This run uses the IHP SG13G2 PDK with a modified .lib file. The gates' delay, capacitance and power values were changed, so the results differ from those of the original IHP SG13G2. The other PDK files (.lef, .gds, wire RC) are unchanged.

File: config.mk
export PLATFORM = ihp-sg13g2
export DESIGN_NAME = present_key_scheduler
export DESIGN_NICKNAME = d
export VERILOG_FILES = /design/src/rtl/present_key_scheduler_pkg.sv /design/src/rtl/present_key_scheduler_key_update.sv /design/src/rtl/present_key_scheduler.sv
export SDC_FILE = /design/constraint.sdc
export NUM_CORES = 1
export LEC_CHECK = 0
export BUFFER_PORTS_ARGS = -buffer_cell sg13g2_buf_2
export CAP_MARGIN = 20
export CORE_UTILIZATION = 54
export DETAILED_ROUTE_END_ITERATION = 16
export LIB_FILES = /design/modified/sg13g2_stdcell_typ_1p20V_25C.lib
export PLACE_DENSITY = 0.83
export SETUP_SLACK_MARGIN = 0.05
export SLEW_MARGIN = 20
export SYNTH_ARGS = -nofsm -noshare
export SYNTH_HDL_FRONTEND = slang
export SYNTH_SLANG_ARGS = --single-unit
File: constraint.sdc
create_clock -name clk -period 1.5 [get_ports clk]
set_input_delay 0.3 -clock clk [delete_from_list [all_inputs] [get_ports clk]]
set_output_delay 0.3 -clock clk [all_outputs]
set_load 0.02 [all_outputs]
File: src/rtl/present_key_scheduler_pkg.sv
// Shared types and constants for the PRESENT-80 key schedule.
// Latency: none (declarations and a combinational helper only).
// Backpressure: not applicable.
package present_pkg;

  localparam int KEY_W      = 80;
  localparam int RK_W       = 64;
  localparam int RC_W       = 5;
  localparam int NUM_ROUNDS = 31;

  typedef enum logic {IDLE, RUN} ks_state_t;

  typedef logic [KEY_W-1:0] key_t;

  // PRESENT 4-bit S-box, shared by the cipher and the key schedule.
  function automatic logic [3:0] present_sbox(input logic [3:0] x);
    logic [3:0] y;
    case (x)
      4'h0: y = 4'hC;
      4'h1: y = 4'h5;
      4'h2: y = 4'h6;
      4'h3: y = 4'hB;
      4'h4: y = 4'h9;
      4'h5: y = 4'h0;
      4'h6: y = 4'hA;
      4'h7: y = 4'hD;
      4'h8: y = 4'h3;
      4'h9: y = 4'hE;
      4'hA: y = 4'hF;
      4'hB: y = 4'h8;
      4'hC: y = 4'h4;
      4'hD: y = 4'h7;
      4'hE: y = 4'h1;
      default: y = 4'h2;
    endcase
    return y;
  endfunction

endpackage

File: src/rtl/present_key_scheduler_key_update.sv
// One PRESENT-80 key register update: rotate left 61, S-box top nibble, XOR round counter.
// Latency: purely combinational, zero cycles.
// Backpressure: none; the caller decides when to register the result.
module key_update
  import present_pkg::*;
(
  input  key_t              key,
  input  logic [RC_W-1:0]   round_ctr,
  output key_t              next_key
);

  key_t rot;

  // Rotate left by 61 (== right by 19), then apply the nonlinear and counter steps.
  always_comb begin
    rot                = {key[18:0], key[79:19]};
    next_key           = rot;
    next_key[79:76]    = present_sbox(rot[79:76]);
    next_key[19:15]    = rot[19:15] ^ round_ctr;
  end

endmodule

File: src/rtl/present_key_scheduler.sv
// Sequential PRESENT-80 key schedule: takes an 80-bit key, streams round keys K1..K32.
// Latency: K1 valid the cycle after key accept; each next key the cycle after a handshake.
// Backpressure: rk_ready_i low holds rk_o/rk_idx_o and the key register; keys only accepted in IDLE.
module present_key_scheduler
  import present_pkg::*;
(
  input  logic              clk,
  input  logic              rst_n,
  input  logic              clear_i,
  input  logic [KEY_W-1:0]  key_i,
  input  logic              key_valid_i,
  output logic              key_ready_o,
  output logic [RK_W-1:0]   rk_o,
  output logic [5:0]        rk_idx_o,
  output logic              rk_valid_o,
  input  logic              rk_ready_i,
  output logic              busy_o,
  output logic              done_o
);

  localparam logic [5:0] LAST_IDX = 6'(NUM_ROUNDS + 1);

  ks_state_t  state, state_nxt;
  key_t       key_reg, key_nxt, key_upd;
  logic [5:0] round_ctr, ctr_nxt;
  logic       done_q, done_nxt;

  key_update u_key_update (
    .key       (key_reg),
    .round_ctr (round_ctr[RC_W-1:0]),
    .next_key  (key_upd)
  );

  // State, key register, counter and done pulse; async reset clears everything.
  always_ff @(posedge clk or negedge rst_n) begin
    if (!rst_n) begin
      state     <= IDLE;
      key_reg   <= '0;
      round_ctr <= '0;
      done_q    <= 1'b0;
    end else begin
      state     <= state_nxt;
      key_reg   <= key_nxt;
      round_ctr <= ctr_nxt;
      done_q    <= done_nxt;
    end
  end

  // Next-state, stream handshakes and abort handling; clear_i overrides any handshake.
  always_comb begin
    state_nxt   = state;
    key_nxt     = key_reg;
    ctr_nxt     = round_ctr;
    done_nxt    = 1'b0;
    key_ready_o = (state == IDLE);
    rk_valid_o  = (state == RUN);
    busy_o      = (state == RUN);

    if (clear_i) begin
      // key_reg is deliberately left alone so the last key stays observable.
      state_nxt = IDLE;
      ctr_nxt   = '0;
    end else begin
      case (state)
        IDLE: begin
          if (key_valid_i) begin
            key_nxt   = key_i;
            ctr_nxt   = 6'd1;
            state_nxt = RUN;
          end
        end
        RUN: begin
          if (rk_ready_i) begin
            if (round_ctr == LAST_IDX) begin
              // Final key consumed: no further update, index parks at 0 in IDLE.
              state_nxt = IDLE;
              ctr_nxt   = '0;
              done_nxt  = 1'b1;
            end else begin
              key_nxt = key_upd;
              ctr_nxt = round_ctr + 6'd1;
            end
          end
        end
        default: begin
          state_nxt = IDLE;
          ctr_nxt   = '0;
        end
      endcase
    end
  end

  assign rk_o     = key_reg[79:16];
  assign rk_idx_o = round_ctr;
  assign done_o   = done_q;

endmodule

File: ihp-sg13g2_excerpts/config.mk
# Excerpt of ihp-sg13g2/config.mk
# A value set with ?= is a default, which the design's own settings replace.
export DONT_USE_CELLS += \
sg13g2_lgcp_1 \
sg13g2_sighold \
sg13g2_slgcp_1 \
sg13g2_dfrbp_2
export IO_PLACER_V ?= Metal2
export IO_PLACER_H ?= Metal3
export CORE_MARGIN ?= 17.5
export PLACE_DENSITY ?= 0.65
export MIN_ROUTING_LAYER    ?= Metal2
export MAX_ROUTING_LAYER    ?= Metal5
File: ihp-sg13g2_excerpts/tech.lef
# Excerpt of ihp-sg13g2/lef/sg13g2_tech.lef
LAYER Metal1
  TYPE ROUTING ;
  DIRECTION HORIZONTAL ;
  PITCH 0.42 ;
  WIDTH 0.16 ;
END Metal1
LAYER Metal2
  TYPE ROUTING ;
  DIRECTION VERTICAL ;
  PITCH 0.48 ;
  WIDTH 0.20 ;
END Metal2
LAYER Metal3
  TYPE ROUTING ;
  DIRECTION HORIZONTAL ;
  PITCH 0.42 ;
  WIDTH 0.20 ;
END Metal3
LAYER Metal4
  TYPE ROUTING ;
  DIRECTION VERTICAL ;
  PITCH 0.48 ;
  WIDTH 0.20 ;
END Metal4
LAYER Metal5
  TYPE ROUTING ;
  DIRECTION HORIZONTAL ;
  PITCH 0.42 ;
  WIDTH 0.20 ;
END Metal5
# Excerpt of ihp-sg13g2/lef/sg13g2_stdcell.lef
SITE CoreSite
  CLASS CORE ;
  SIZE 0.48 BY 3.78 ;
END CoreSite
File: ihp-sg13g2_excerpts/setRC.tcl
# Excerpt of ihp-sg13g2/setRC.tcl
# kohm/um and pF/um, for estimates until the routed wires are extracted.
set_layer_rc -layer Metal2 -resistance 2.53519E-03 -capacitance 1.69121E-04
set_layer_rc -layer Metal3 -resistance 1.54329E-03 -capacitance 1.82832E-04
set_layer_rc -layer Metal4 -resistance 6.31424E-04 -capacitance 1.66454E-04
set_layer_rc -layer Metal5 -resistance 6.84051E-04 -capacitance 8.57431E-05
set_wire_rc -signal -resistance 2.07259E-03 -capacitance 1.73072E-04
set_wire_rc -clock -resistance 2.48603E-03 -capacitance 1.44812E-04
File: ihp-sg13g2_excerpts/modified/cells.lib
/* modified .lib: these are not the original PDK's values */
/* An excerpt, not the whole library; the values are the modified ones that the flow read. Cells:
   for some kinds of gate, the type with the most instances after synthesis of the first run. Some
   cells of the worst setup path after layout of the first run are included. Some of that path's
   arcs have their delay table, with only the index points near the path's slews and loads. Of an
   arc's conditions, only those that set its delay on the path are kept. Further tables are
   examples, with their first few index points only. Everything else is left out. */
/* /design/modified/sg13g2_stdcell_typ_1p20V_25C.lib (modified) */
library (sg13g2_stdcell_typ_1p20V_25C) {
  delay_model : table_lookup;
  capacitive_load_unit (1,pf);
  leakage_power_unit : "1pW";
  time_unit : "1ns";
  voltage_unit : "1V";
  nom_voltage : 1.2;
  power_lut_template (POWER_7x7ds1) {
    variable_1 : input_transition_time;
    variable_2 : total_output_net_capacitance;
  }
  lu_table_template (TIMING_DELAY_7x7ds1) {
    variable_1 : input_net_transition;
    variable_2 : total_output_net_capacitance;
  }
  power_lut_template (passive_POWER_7x1ds1) {
    variable_1 : input_transition_time;
  }
  cell (sg13g2_a21oi_1) {
    area : 9.072;
    cell_leakage_power : 68.6862;
    pin (Y) {
      direction : "output";
      function : "!((A1*A2)+B1)";
      internal_power () {
        related_pin : "B1";
        rise_power (POWER_7x7ds1) {
          index_1 ("0.0186, 0.0966");
          index_2 ("0.001, 0.0234");
          values ( \
            "0.00332922, 0.00399347", \
            "0.00324097, 0.00362402" \
          );
        }
      }
    }
    pin (A1) {
      direction : "input";
      capacitance : 0.00289336;
    }
    pin (A2) {
      direction : "input";
      capacitance : 0.00292751;
    }
    pin (B1) {
      direction : "input";
      capacitance : 0.00276316;
    }
  }
  cell (sg13g2_a21oi_2) {
    area : 14.5152;
    pin (Y) {
      direction : "output";
      function : "!((A1*A2)+B1)";
      timing () {
        related_pin : "A1";
        timing_sense : negative_unate;
        timing_type : combinational;
        cell_rise (TIMING_DELAY_7x7ds1) {
          index_1 ("0.174, 0.3294");
          index_2 ("0.001, 0.0468");
          values ( \
            "0.0794372, 0.235641", \
            "0.094237, 0.282847" \
          );
        }
      }
    }
    pin (A1) {
      direction : "input";
      capacitance : 0.00558052;
    }
    pin (A2) {
      direction : "input";
      capacitance : 0.00583707;
    }
    pin (B1) {
      direction : "input";
      capacitance : 0.00541451;
    }
  }
  cell (sg13g2_and2_1) {
    area : 9.072;
    cell_leakage_power : 79.8138;
    pin (X) {
      direction : "output";
      function : "(A*B)";
      timing () {
        related_pin : "A";
        timing_sense : positive_unate;
        timing_type : combinational;
        cell_rise (TIMING_DELAY_7x7ds1) {
          index_1 ("0.0186, 0.0966, 0.174");
          index_2 ("0.001, 0.0234");
          values ( \
            "0.0669605, 0.136433", \
            "0.0994721, 0.169927", \
            "0.120807, 0.192097" \
          );
        }
      }
    }
    pin (A) {
      direction : "input";
      capacitance : 0.00239001;
    }
    pin (B) {
      direction : "input";
      capacitance : 0.00238395;
    }
  }
  cell (sg13g2_buf_1) {
    area : 7.2576;
    cell_leakage_power : 56.2617;
    pin (X) {
      direction : "output";
      function : "A";
    }
    pin (A) {
      direction : "input";
      capacitance : 0.00205968;
    }
  }
  cell (sg13g2_buf_8) {
    area : 23.5872;
    pin (X) {
      direction : "output";
      function : "A";
      timing () {
        related_pin : "A";
        timing_sense : positive_unate;
        timing_type : combinational;
        cell_rise (TIMING_DELAY_7x7ds1) {
          index_1 ("0.0186, 0.0966, 0.174");
          index_2 ("0.001, 0.1872");
          values ( \
            "0.0592226, 0.136434", \
            "0.0992992, 0.177757", \
            "0.125373, 0.205911" \
          );
        }
      }
    }
    pin (A) {
      direction : "input";
      capacitance : 0.00779486;
    }
  }
  cell (sg13g2_dfrbpq_1) {
    area : 48.9888;
    cell_leakage_power : 199.101;
    pin (Q) {
      direction : "output";
      function : "IQ";
    }
    pin (CLK) {
      direction : "input";
      capacitance : 0.00238192;
      internal_power () {
        rise_power (passive_POWER_7x1ds1) {
          index_1 ("0.0186, 0.0966, 0.174");
          values ( \
            "0.0164597, 0.0158841, 0.0159235" \
          );
        }
      }
    }
    pin (D) {
      direction : "input";
      capacitance : 0.00122087;
    }
    pin (RESET_B) {
      direction : "input";
      capacitance : 0.00437453;
    }
    ff (IQ,IQN) {
      clear : "RESET_B'";
      clocked_on : "CLK";
      next_state : "D";
    }
  }
  cell (sg13g2_dfrbpq_2) {
    area : 50.8032;
    pin (Q) {
      direction : "output";
      function : "IQ";
      timing () {
        related_pin : "CLK";
        timing_sense : non_unate;
        timing_type : rising_edge;
        cell_fall (TIMING_DELAY_7x7ds1) {
          index_1 ("0.0186, 0.0966");
          index_2 ("0.001, 0.0468");
          values ( \
            "0.151784, 0.208544", \
            "0.185979, 0.242673" \
          );
        }
      }
    }
    pin (CLK) {
      direction : "input";
      capacitance : 0.00238999;
    }
    pin (D) {
      direction : "input";
      capacitance : 0.00122402;
    }
    pin (RESET_B) {
      direction : "input";
      capacitance : 0.00441242;
    }
    ff (IQ,IQN) {
      clear : "RESET_B'";
      clocked_on : "CLK";
      next_state : "D";
    }
  }
  cell (sg13g2_inv_1) {
    area : 5.4432;
    cell_leakage_power : 49.7725;
    pin (Y) {
      direction : "output";
      function : "!(A)";
      timing () {
        related_pin : "A";
        timing_sense : negative_unate;
        timing_type : combinational;
        cell_rise (TIMING_DELAY_7x7ds1) {
          index_1 ("0.0186, 0.0966, 0.174");
          index_2 ("0.001, 0.0234, 0.039");
          values ( \
            "0.0316696, 0.130741, 0.197331", \
            "0.0613434, 0.196164, 0.265407", \
            "0.0761673, 0.247986, 0.325305" \
          );
        }
      }
    }
    pin (A) {
      direction : "input";
      capacitance : 0.00252336;
    }
  }
  cell (sg13g2_mux2_1) {
    area : 18.144;
    cell_leakage_power : 105.926;
    pin (X) {
      direction : "output";
      function : "(!S*A0)+(S*A1)";
      timing () {
        related_pin : "A0";
        timing_sense : positive_unate;
        timing_type : combinational;
        cell_rise (TIMING_DELAY_7x7ds1) {
          index_1 ("0.0186, 0.0966, 0.174");
          index_2 ("0.001, 0.0234");
          values ( \
            "0.0972031, 0.184091", \
            "0.140898, 0.228195", \
            "0.170631, 0.259027" \
          );
        }
      }
    }
    pin (A0) {
      direction : "input";
      capacitance : 0.0030308;
    }
    pin (A1) {
      direction : "input";
      capacitance : 0.00314422;
    }
    pin (S) {
      direction : "input";
      capacitance : 0.00550484;
    }
  }
  cell (sg13g2_nand2_2) {
    area : 10.8864;
    cell_leakage_power : 64.238;
    pin (Y) {
      direction : "output";
      function : "!(A*B)";
    }
    pin (A) {
      direction : "input";
      capacitance : 0.00464104;
    }
    pin (B) {
      direction : "input";
      capacitance : 0.0047419;
    }
  }
  cell (sg13g2_nand3b_1) {
    area : 12.7008;
    pin (Y) {
      direction : "output";
      function : "!(!A_N*B*C)";
      timing () {
        related_pin : "B";
        timing_sense : negative_unate;
        timing_type : combinational;
        cell_fall (TIMING_DELAY_7x7ds1) {
          index_1 ("0.0186, 0.0966, 0.174");
          index_2 ("0.001, 0.0234");
          values ( \
            "0.080411, 0.275161", \
            "0.11587, 0.323093", \
            "0.140163, 0.367567" \
          );
        }
      }
    }
    pin (A_N) {
      direction : "input";
      capacitance : 0.00184472;
    }
    pin (B) {
      direction : "input";
      capacitance : 0.00246766;
    }
    pin (C) {
      direction : "input";
      capacitance : 0.00248157;
    }
  }
  cell (sg13g2_nor2_1) {
    area : 7.2576;
    cell_leakage_power : 54.7295;
    pin (Y) {
      direction : "output";
      function : "!(A+B)";
    }
    pin (A) {
      direction : "input";
      capacitance : 0.00316231;
    }
    pin (B) {
      direction : "input";
      capacitance : 0.00303582;
    }
  }
  cell (sg13g2_nor4_2) {
    area : 21.7728;
    pin (Y) {
      direction : "output";
      function : "!(A+B+C+D)";
      timing () {
        related_pin : "A";
        timing_sense : negative_unate;
        timing_type : combinational;
        cell_rise (TIMING_DELAY_7x7ds1) {
          index_1 ("0.0186, 0.0966, 0.174");
          index_2 ("0.001, 0.0468");
          values ( \
            "0.122324, 0.424725", \
            "0.150326, 0.453332", \
            "0.168645, 0.474819" \
          );
        }
      }
    }
    pin (A) {
      direction : "input";
      capacitance : 0.00598924;
    }
    pin (B) {
      direction : "input";
      capacitance : 0.00594585;
    }
    pin (C) {
      direction : "input";
      capacitance : 0.00589894;
    }
    pin (D) {
      direction : "input";
      capacitance : 0.00575533;
    }
  }
  cell (sg13g2_o21ai_1) {
    area : 9.072;
    cell_leakage_power : 48.1232;
    pin (Y) {
      direction : "output";
      function : "!((A1+A2)*B1)";
      timing () {
        related_pin : "B1";
        timing_sense : negative_unate;
        timing_type : combinational;
        when : "(!A1 * A2)";
        cell_rise (TIMING_DELAY_7x7ds1) {
          index_1 ("0.0186, 0.0966");
          index_2 ("0.001, 0.0234");
          values ( \
            "0.034861, 0.138138", \
            "0.0664894, 0.19585" \
          );
        }
      }
      internal_power () {
        related_pin : "B1";
        rise_power (POWER_7x7ds1) {
          index_1 ("0.0186, 0.0966");
          index_2 ("0.001, 0.0234, 0.039");
          values ( \
            "0.00191602, 0.00249704, 0.00248842", \
            "0.0017425, 0.00223001, 0.0022741" \
          );
        }
      }
    }
    pin (A1) {
      direction : "input";
      capacitance : 0.0030344;
    }
    pin (A2) {
      direction : "input";
      capacitance : 0.00300654;
    }
    pin (B1) {
      direction : "input";
      capacitance : 0.00288867;
    }
  }
  cell (sg13g2_xnor2_1) {
    area : 14.5152;
    cell_leakage_power : 83.7498;
    pin (Y) {
      direction : "output";
      function : "!(A^B)";
      timing () {
        related_pin : "A";
        timing_sense : non_unate;
        timing_type : combinational;
        cell_rise (TIMING_DELAY_7x7ds1) {
          index_1 ("0.0186, 0.0966");
          index_2 ("0.001, 0.0234");
          values ( \
            "0.0495005, 0.169638", \
            "0.0745634, 0.198911" \
          );
        }
      }
    }
    pin (A) {
      direction : "input";
      capacitance : 0.00494718;
    }
    pin (B) {
      direction : "input";
      capacitance : 0.00447771;
    }
  }
}
# results with the modified .lib
# [Use of the excerpt's cells after synthesis of the first run]
[synth_cells_by_type] cell="dfrbpq_1" n=88 area_um2=4311.0
[synth_cells_by_type] cell="buf_1" n=86 area_um2=624.2
[synth_cells_by_type] cell="o21ai_1" n=82 area_um2=743.9
[synth_cells_by_type] cell="a21oi_1" n=81 area_um2=734.8
[synth_cells_by_type] cell="and2_1" n=71 area_um2=644.1
[synth_cells_by_type] cell="nand2_2" n=60 area_um2=653.2
[synth_cells_by_type] cell="nor2_1" n=16 area_um2=116.1
[synth_cells_by_type] cell="buf_8" n=11 area_um2=259.5
[synth_cells_by_type] cell="xnor2_1" n=7 area_um2=101.6
[synth_cells_by_type] cell="mux2_1" n=6 area_um2=108.9
[synth_cells_by_type] cell="inv_1" n=3 area_um2=16.3
[synth_cells_by_type] cell="nand3b_1" n=2 area_um2=25.4
[synth_cells_by_type] cell="nor4_2" n=1 area_um2=21.8
[synth_cells_by_type] cell="a21oi_2" n=1 area_um2=14.5
[synth_cells_by_type] cell="other types (14)" n=60 area_um2=794.7
[synth_cells_by_type] cell="all cells" n=575 area_um2=9169.9

# [Worst setup path after layout of the first run, arc by arc]
# Loads are pin plus wire capacitance. Wire resistance can move a delay away from a plain table lookup.
[layout_path_start] path_type="register to register" launch_clock_arrival_ns=0.3416
[layout_arcs] cell="dfrbpq_2" pins="CLK->Q" edge_in_out="rise->fall" input_wire_delay_ns=0.0000 in_slew_ns=0.0345 load_pF=0.0310 arc_delay_ns=0.1957 out_arrival_ns=0.5373
[layout_arcs] cell="nor4_2" pins="A->Y" edge_in_out="fall->rise" input_wire_delay_ns=0.0002 in_slew_ns=0.0545 load_pF=0.0058 arc_delay_ns=0.1667 out_arrival_ns=0.7043
[layout_arcs] cell="nand3b_1" pins="B->Y" edge_in_out="rise->fall" input_wire_delay_ns=0.0000 in_slew_ns=0.1286 load_pF=0.0111 arc_delay_ns=0.2228 out_arrival_ns=0.9272
[layout_arcs] cell="a21oi_2" pins="A1->Y" edge_in_out="fall->rise" input_wire_delay_ns=0.0001 in_slew_ns=0.1748 load_pF=0.0086 arc_delay_ns=0.1053 out_arrival_ns=1.0326
[layout_arcs] cell="buf_8" pins="A->X" edge_in_out="rise->rise" input_wire_delay_ns=0.0000 in_slew_ns=0.0665 load_pF=0.0568 arc_delay_ns=0.1061 out_arrival_ns=1.1388
[layout_arcs] cell="buf_4" pins="A->X" edge_in_out="rise->rise" input_wire_delay_ns=0.0028 in_slew_ns=0.0446 load_pF=0.0385 arc_delay_ns=0.1222 out_arrival_ns=1.2638
[layout_arcs] cell="buf_2" pins="A->X" edge_in_out="rise->rise" input_wire_delay_ns=0.0003 in_slew_ns=0.0570 load_pF=0.0388 arc_delay_ns=0.1406 out_arrival_ns=1.4047
[layout_arcs] cell="nand2_2" pins="B->Y" edge_in_out="rise->fall" input_wire_delay_ns=0.0002 in_slew_ns=0.0933 load_pF=0.0058 arc_delay_ns=0.0975 out_arrival_ns=1.5025
[layout_arcs] cell="o21ai_1" pins="B1->Y" edge_in_out="fall->rise" input_wire_delay_ns=0.0001 in_slew_ns=0.0525 load_pF=0.0043 arc_delay_ns=0.0653 out_arrival_ns=1.5678
[layout_path_end] t_arrival_ns=1.5679 required_time_ns=1.7134 setup_slack_ns=0.1455

# results with the modified .lib
==> results.toml, run 1 <==
[clock_network]
cts_made_buffers = 17
clockBufferDepth = 2
insertion_delay_ns = 0.35
h-tree-depth = 4
cts-root-buf = "buf_4"
path_clk_slew_ns = 0.04
clkSinkCount = 88
cts_tree = "built"

[floorplan]
die-width_um = 165
core_area_um2 = 16700
boundaryPins = 159
dieArea_um2 = 27300
tap_cells = 0
start_util_pct = 55.1
die_y_um = 165
fp-row-count = 34

[status]
outcome = "finished with violations"
violations = "max-fanout violations"

[layout]
final_nets = 820
drive_gt1_share_pct = 36.4
finalNonFillerCells = 741
largest_reg_flops = 80
final_area_um2 = 10600
area_growth_pct = 15.7
diodes = 0

[synthesis]
synth_seq_area_share_pct = 47.0
ys_ff_latch = 88
synth.net_count = 660
syn_area_um2 = 9170
syn_avg_cell_area_um2 = 15.9
ys.flop_type = "dfrbpq_1"
yosys_warnings = 1
syn_inst = 575
synth.distinct_cells = 28

[timing]
skew_ns = 0.00513
rsz0062_at_grt = "yes"
timing.final.ws_setup_ns = 0.146
slew_violations = 0
timing.fmax_mhz = 738
hold_ws_ns = 0.107
finalSetupTns_ns = 0
drv_fanout = 1
setup_viol = 0
slew_headroom_pct = 89.7
final_hold_viol_count = 0
min_period_over_period_pct = 90.3
fin_crit_ns = 1.35
tightest_slew_ns = 0.257

[grt]
track_usage_pct = 10.6
antenna_found_initial = 0
overflow = 0
grt_pass1_vias = 4513
grt_pass1_wl_um = 32100
grt_max_degree = 17

[power]
powerDensity_nw_per_um2 = 901
ir_drop_v = 0.0126
power_leakage_nw = 254

[worst_setup_path]
worst-path-max-fanout = 8
cp_data_required_time_ns = 1.71
arrival_ns = 1.57
end_kind = "register"
worstSetupPathType = "register to register"
critPathLaunchType = "register"

[detailed_routing]
postRouteAntennaNets = 0
drt_iter0_drc = 309
wl_per_cell_um = 29.0
dr.pass1.iters = 4
vias = 4400
drt_wl_total_um = 21500
drt-vias-per-instance = 5.94
drc = 0

[hold_path]
hp-class = "input port to register"

[placement]
placedCellCount = 715
dp_slack_ns = 0.0660
portBuffers = 158
routabilityCongestion = 0.566
dpl_cell_area_um2 = 10100
dp.final_hpwl_um = 17800

[flow_run]
maxCapViolCount = 0
[Yosys cell counts (2+ instances only)]
cell type,n,share of area [%]
nor2b_1,4,0.40
nor2_1,16,1.3
nand2b_1,5,0.49
and2_1,71,7.0
nor3_1,3,0.30
buf_8,11,2.8
buf_16,7,3.5
inv_1,3,0.18
buf_1,86,6.8
xnor2_1,7,1.1
mux2_1,6,1.2
nand2_1,24,1.9
buf_2,3,0.30
dfrbpq_1,88,47
a21oi_1,81,8.0
xor2_1,3,0.47
nand3b_1,2,0.28
o21ai_1,82,8.1
nand2_2,60,7.1
a221oi_1,2,0.32
nand3_1,4,0.40
[placed cells by master, fill, tap and decap left out, drive strengths merged]
master  instances
mux2            6
a21o            1
and2           71
nand3           4
nor2b           4
nand3b          2
xnor2           7
a221oi          2
nand2          84
a22oi           1
buf           266
xor2            3
a21oi          82
nor4            1
nor3            3
inv            12
dfrbpq         88
o21ai          82
nand2b          5
nor2           16
and3            1
[worst max-delay path: stages (launching register included)]
cell and delay, ns:
dfrbpq_2 0.20, nor4_2 0.17, nand3b_1 0.22, a21oi_2 0.11
buf_8 0.11, buf_4 0.12, buf_2 0.14, nand2_2 0.10
o21ai_1 0.07
[cells by family after synthesis]
kind of cell    count (synthesis)  share of synthesized area [%]
compound gates                168                           16.9
xor+xnor                       10                           1.58
buf+inv                       112                           13.8
flops                          88                           47.0
mux                             6                           1.19
simple gates                  191                           19.5
[metrics by stage]
| stage | util, % | total power, mW |
|---|---|---|
| 2_1_floorplan | - | 7.57 |
| 3_3_place_gp | 60.7 | 8.09 |
| 3_5_place_dp | 60.7 | 8.17 |
| 4_1_cts | 63.4 | 9.57 |
| 5_1_grt | 63.7 | 9.89 |
| 6_report | 63.7 | 9.57 |
[power by group]
group	switching, mW	total (mW)	internal [mW]
logic	0.981	1.93	0.945
clock network	0.548	1.42	0.871
registers	0.354	6.22	5.87
total	1.88	9.57	7.68
[area by class of cell]
type	count	area, um^2
inverters	4	27.2
flip-flops and latches	88	4320
fillers	826	6040
clock buffers	17	392
repair buffers	249	2240
clock inverters	8	43.5
multi-input cells	375	3590
[what timing repair did]
item | CTS | global route
resized for setup | 1 | 21
setup buffers | 1 | 0
pin swaps | 0 | 2
endpoints found under the setup margin | 1 | 56
hold buffers | 0 | 0
hold endpoints to repair | 0 | 0
[worst paths after layout]
| kind | startpoint | end | slack, ns | cells past startpoint |
|---|---|---|---|---|
| worst max-delay path | rk_idx_o[3]$_DFFE_PN0P_ | key_reg[0]$_DFFE_PN0P_ | 0.15 | 8 |
| worst min-delay path | clear_i | rk_idx_o[0]$_DFFE_PN0P_ | 0.11 | 2 |
| worst max register to register | rk_idx_o[3]$_DFFE_PN0P_ | key_reg[0]$_DFFE_PN0P_ | 0.15 | 8 |
| worst min register to register | key_reg[8]$_DFFE_PN0P_ | key_reg[8]$_DFFE_PN0P_ | 0.29 | 2 |
| max in group asynchronous | rst_n | rk_idx_o[3]$_DFFE_PN0P_ | 0.84 | 3 |
| min in group asynchronous | rst_n | key_reg[75]$_DFFE_PN0P_ | 0.20 | 1 |
[routing by layer]
layer | vias up | track usage, % | wire length [um]
Metal5 | - | 0 | 87
Metal4 | 8 | 0.489 | 692
Metal3 | 135 | 16.3 | 9400
Metal2 | 2021 | 26.8 | 11300
Metal1 | 2236 | - | -
(Power assumes the default switching activity.)
==> run 2: changes to the inputs <==
Settings changed: PLACE_DENSITY 0.83 to 0.91.
# results with the modified .lib
==> run 2 against run 1 <==
  * The run still ends with max-fanout violations unresolved
  * Fmax is 2.0% lower
  * Routed wire length is 2.0% higher
  * Sequential share of layout area is 0.073 points lower
  * Clock power hardly changed
  * Largest cell class unchanged
==> results.toml, run 2 (synthesis gave the netlist of run 1 again) <==
[worst_setup_path]
worstSetupPathType = "register to register"
arrival_ns = 1.60
cp_data_required_time_ns = 1.72
end_kind = "register"
worst-path-max-fanout = 8
critPathLaunchType = "register"

[layout]
largest_reg_flops = 80
final_nets = 814
final_common_cell = "buf_2"
diodes = 0
post-route-util_pct = 63.9
final_area_um2 = 10600
n_fill_cell = 835
area_growth_pct = 16.0
final_cell_mix = "buf_2 (173), dfrbpq_1 (84), o21ai_1 (82), a21oi_1 (81), and2_1 (71)"
drive_gt1_share_pct = 37.4

[clock_network]
clkSinkCount = 88
cts-root-buf = "buf_4"
insertion_delay_ns = 0.34
cts_setup_buffers = 0
h-tree-depth = 4
cts_tree = "built"
cts_made_buffers = 17
clockBufferDepth = 2
path_clk_slew_ns = 0.04
cts-hold-fix-buffers = 0

[grt]
grt_max_degree = 17
track_usage_pct = 10.7
grt_pass1_wl_um = 32200
grt_pass1_vias = 4475
overflow = 0
antenna_found_initial = 0

[timing]
finalSetupTns_ns = 0
final_hold_viol_count = 0
slew_violations = 0
fin_crit_ns = 1.38
timing.final.ws_setup_ns = 0.118
slew_headroom_pct = 90.5
rsz0062_at_grt = "yes"
skew_ns = 0.00424
drv_fanout = 1
min_period_over_period_pct = 92.1
setup_viol = 0
timing.fmax_mhz = 723
tightest_slew_ns = 0.237

[detailed_routing]
wl_per_cell_um = 29.8
postRouteAntennaNets = 0
drt_iter0_drc = 298
routed-wl-metal4_um = 968
drt-vias-per-instance = 6.09
wl_metal3_um = 9180
vias = 4473
drc = 0
drt_wl_total_um = 21900
dr.pass1.iters = 4
wl_metal2_um = 11700

[floorplan]
die-width_um = 165
core_area_um2 = 16700
boundaryPins = 159
die_y_um = 165
fp-row-count = 34
start_util_pct = 55.1
tap_cells = 0
dieArea_um2 = 27300

[flow_run]
maxCapViolCount = 0

[placement]
routabilityCongestion = 0.573
dp.final_hpwl_um = 18000
dp_slack_ns = 0.0675
dpl_cell_area_um2 = 10100
portBuffers = 158

[status]
violations = "max-fanout violations"
outcome = "finished with violations"

[power]
power.total_mw = 9.59
power_leakage_nw = 254
ir_drop_v = 0.0242
powerDensity_nw_per_um2 = 901

[hold_path]
hp-class = "input port to register"
[run 2: cell count changes in the layout (fill, tap and decap cells not counted)]
cell      previous run  this run
buf_1               62        54
buf_2              176       173
buf_8               20        23
buf_4                8        10
nand2_1             24        22
nand2_2             60        62
dfrbpq_1            85        84
dfrbpq_2             3         4
[run 2: area by class of cell]
class / instances / area, um^2 / area share (%)
Sequential cell: 88 / 4320 / 40.6
Multi-Input combinational cell: 375 / 3600 / 33.8
Timing Repair Buffer: 243 / 2260 / 21.2
Clock buffer: 17 / 392 / 3.68
Clock inverter: 8 / 43.5 / 0.409
Inverter: 4 / 27.2 / 0.256
[run 2: timing repair]
item | CTS | global route
setup endpoints to repair | 1 | 40
gates resized for setup | 2 | 19
pin swaps | 0 | 2
gates cloned | 0 | 0
[run 2: worst paths after layout]
check	slack (ns)	cells after the start	endpoint	start
min in group asynchronous	0.16	1	key_reg[49]$_DFFE_PN0P_	rst_n
max	0.12	8	key_reg[32]$_DFFE_PN0P_	rk_idx_o[4]$_DFFE_PN0P_
min	0.1	2	rk_idx_o[0]$_DFFE_PN0P_	clear_i
max in group asynchronous	0.81	3	key_reg[77]$_DFFE_PN0P_	rst_n
min reg2reg	0.29	2	key_reg[9]$_DFFE_PN0P_	key_reg[9]$_DFFE_PN0P_
max reg2reg	0.12	8	key_reg[32]$_DFFE_PN0P_	rk_idx_o[4]$_DFFE_PN0P_
[run 2: routing by layer]
| metal | vias to the layer above | global-route usage (%) | part of all wire [%] |
|---|---|---|---|
| Metal1 | 2221 | - | - |
| Metal2 | 2090 | 28.7 | 54 |
| Metal3 | 162 | 15.3 | 42 |
| Metal4 | 0 | 0.455 | 4.4 |
| Metal5 | - | 0 | 0 |
[run 2: power by group]
| part | internal, mW | total, mW | switching (mW) |
|---|---|---|---|
| registers | 5.87 | 6.22 | 0.353 |
| clock network | 0.871 | 1.42 | 0.547 |
| logic | 0.955 | 1.95 | 0.990 |
[run 2: metrics by stage]
| step | hold slack, ns | std cells |
|---|---|---|
| after floorplan | 0.265 | 575 |
| after global placement | 0.275 | 710 |
| after detailed placement | 0.280 | 710 |
| after CTS | 0.0836 | 735 |
| after global routing | 0.0806 | 735 |
| final | 0.0995 | 735 |
[run 2: critical path: stages (launching register included)]
cell	delay (ns)
dfrbpq_2	0.19
nor4_2	0.15
nand3b_1	0.22
a21oi_2	0.16
buf_8	0.13
buf_4	0.13
buf_2	0.12
nand2_2	0.09
o21ai_1	0.06
==> run 3: changes to the inputs <==
Settings changed: CORE_UTILIZATION 54 to 57, SYNTH_HIERARCHICAL set to 1.
# results with the modified .lib
==> run 3 against run 2 <==
  * The run still ends with max-fanout violations unresolved
  * Total power rose by 7.2%
  * Largest power group unchanged
  * Routed wire length rose by 37%
  * Sequential power fell by 3%
  * Largest cell class is now multi-input combinational cells
  * Register-to-register slack improved by 0.02 ns
  * Final cell count is 43% higher
  * Global-route usage grew 1.5 points
  * Sequential share of layout area fell by 9.2 points
==> results.toml, run 3 <==
[status]
outcome = "finished with violations"
violations = "max-fanout violations"

[grt]
gr-max-usage-layer = "Metal2"
use_metal3_pct = 19.3
track_usage_pct = 12.2
grt_pass1_wl_um = 46700
use_metal2_pct = 30.7
grtUsagemetal4_pct = 0.123
grt_max_degree = 17
grt_pass1_vias = 6781
antenna_found_initial = 0
overflow = 0

[power]
power_leakage_nw = 308
ir_drop_v = 0.0155
powerDensity_nw_per_um2 = 748

[synthesis]
synthSimpleGateAreaFrac_pct = 39.7
synth.net_count = 1013
synth_comb_area_leader = "simple AND/OR/NAND/NOR gates"
syn_area_um2 = 12100
synth_area_leaders = "dfrbpq_1 (36%), nor3_1 (11%), buf_1 (10%)"
syn_inst = 928
yosysMostFrequentCell = "buf_1"
yosys_warnings = 4
synth_top_area_cell = "dfrbpq_1"
ys_ff_latch = 88
synth.distinct_cells = 32
syn_avg_cell_area_um2 = 13.1
synth_compound_area_share_pct = 7.17
synth_seq_area_share_pct = 35.6
synth.top_cell.area_share_pct = 35.6
ys.flop_type = "dfrbpq_1"
synth_mux_area_share_pct = 0.299
synthXorXnorAreaFrac_pct = 1.08
synth_common_cells = "buf_1 (170), nor3_1 (152), dfrbpq_1 (88)"

[floorplan]
dieArea_um2 = 32700
fp-row-count = 38
start_util_pct = 58.0
boundaryPins = 159
core_area_um2 = 20900
die-width_um = 181
tap_cells = 0
die_y_um = 181

[worst_setup_path]
r2r_slack_ns = 0.14
arrival_ns = 1.07
critPathLaunchType = "register"
end_kind = "primary output"
worstSetupPathType = "register to primary output"
startpoint = "busy_o$_DFF_PN0_"
worst-path-max-fanout = 5
cp_data_required_time_ns = 1.20
r2r-start = "busy_o$_DFF_PN0_"

[timing]
slew_headroom_pct = 88.1
min_period_over_period_pct = 91.3
hold_ws_ns = 0.205
finalSetupTns_ns = 0
rsz0062_at_grt = "yes"
drv_fanout = 1
tightest_slew_ns = 0.297
final_hold_viol_count = 0
skew_ns = 0.00666
setup_viol = 0
slew_violations = 0
timing.fmax_mhz = 730
fin_crit_ns = 1.37

[clock_network]
cts_made_buffers = 17
cts-root-buf = "buf_8"
path_clk_slew_ns = 0.03
insertion_delay_ns = 0.30
h-tree-depth = 4
cts-hold-fix-buffers = 0
cts_tree = "built"
clkSinkCount = 88
clockBufferDepth = 2

[detailed_routing]
vias = 6893
wl_metal3_um = 13400
routed-wl-metal4_um = 1790
drt_iter0_drc = 701
drt_wl_total_um = 30000
postRouteAntennaNets = 0
drt-vias-per-instance = 6.55
wl_per_cell_um = 28.6
dr.pass1.iters = 7
wl_metal2_um = 14800
drc = 0

[placement]
portBuffers = 158
dpl_cell_area_um2 = 12900
routabilityCongestion = 0.520
dp.final_hpwl_um = 23600

[layout]
post-route-util_pct = 65.8
drive_gt1_share_pct = 21.8
final_common_cell = "buf_2"
final_nets = 1131
largest_reg_flops = 80
final_cell_mix = "buf_2 (185), nor3_1 (152), buf_1 (118), dfrbpq_1 (88), nor2_1 (87)"
final_area_um2 = 13700
area_growth_pct = 13.4
diodes = 0

[hold_path]
hp-class = "input port to register"
worstHoldStart = "clear_i"

[flow_run]
maxCapViolCount = 0
## run 3: area by class of cell
cell class,count,area (um^2)
clock buffer,17,749
clock inverter,8,43.5
fill,1034,7150
inverter,4,21.8
multi-input combinational,622,5850
sequential,88,4310
timing repair buffer,313,2770
## run 3: where the power goes
group	switching, mW	internal, mW
clock network	0.692	1.70
logic	0.864	0.983
registers	0.460	5.58
## run 3: kinds of logic after synthesis
logic type | after synthesis
mux | 2
flops | 88
simple gates | 518
buf+inv | 218
xor+xnor | 9
compound gates | 93
## run 3: worst max-delay path, cell delays in order (launching register included)
cell	delay [ns]
dfrbpq_1	0.20
inv_1	0.10
buf_1	0.16
buf_1	0.17
buf_2	0.15
## run 3: routing by layer
| metal | vias up | part of all wire (%) |
|---|---|---|
| Metal5 | - | 0.28 |
| Metal1 | 3358 | - |
| Metal2 | 3169 | 49 |
| Metal3 | 355 | 44 |
| Metal4 | 11 | 6.0 |
## run 3: what timing repair did
| action | 4_1_cts | 5_1_grt |
|---|---|---|
| resized for setup | 0 | 9 |
| setup buffers | 0 | 3 |
| endpoints found under the setup margin | 0 | 21 |
## run 3: worst paths after layout
path / to / cells after the start
max in group asynchronous: key_reg[33]$_DFFE_PN0P_ / 3
worst max register to register: key_reg[75]$_DFFE_PN0P_ / 6
worst max-delay path: key_ready_o / 4
worst min register to register: key_reg[9]$_DFFE_PN0P_ / 2
min in group asynchronous: key_reg[38]$_DFFE_PN0P_ / 1
worst min-delay path: busy_o$_DFF_PN0_ / 2
## run 3: stage by stage
stage	worst slack, ns	std cells	power [mW]
2_1_floorplan	0.364	928	7.45
3_3_place_gp	0.128	1024	7.84
4_1_cts	0.100	1049	10.3
3_5_place_dp	0.0797	1024	7.90
5_1_grt	-0.00337	1052	10.6
6_report	0.130	1052	10.3
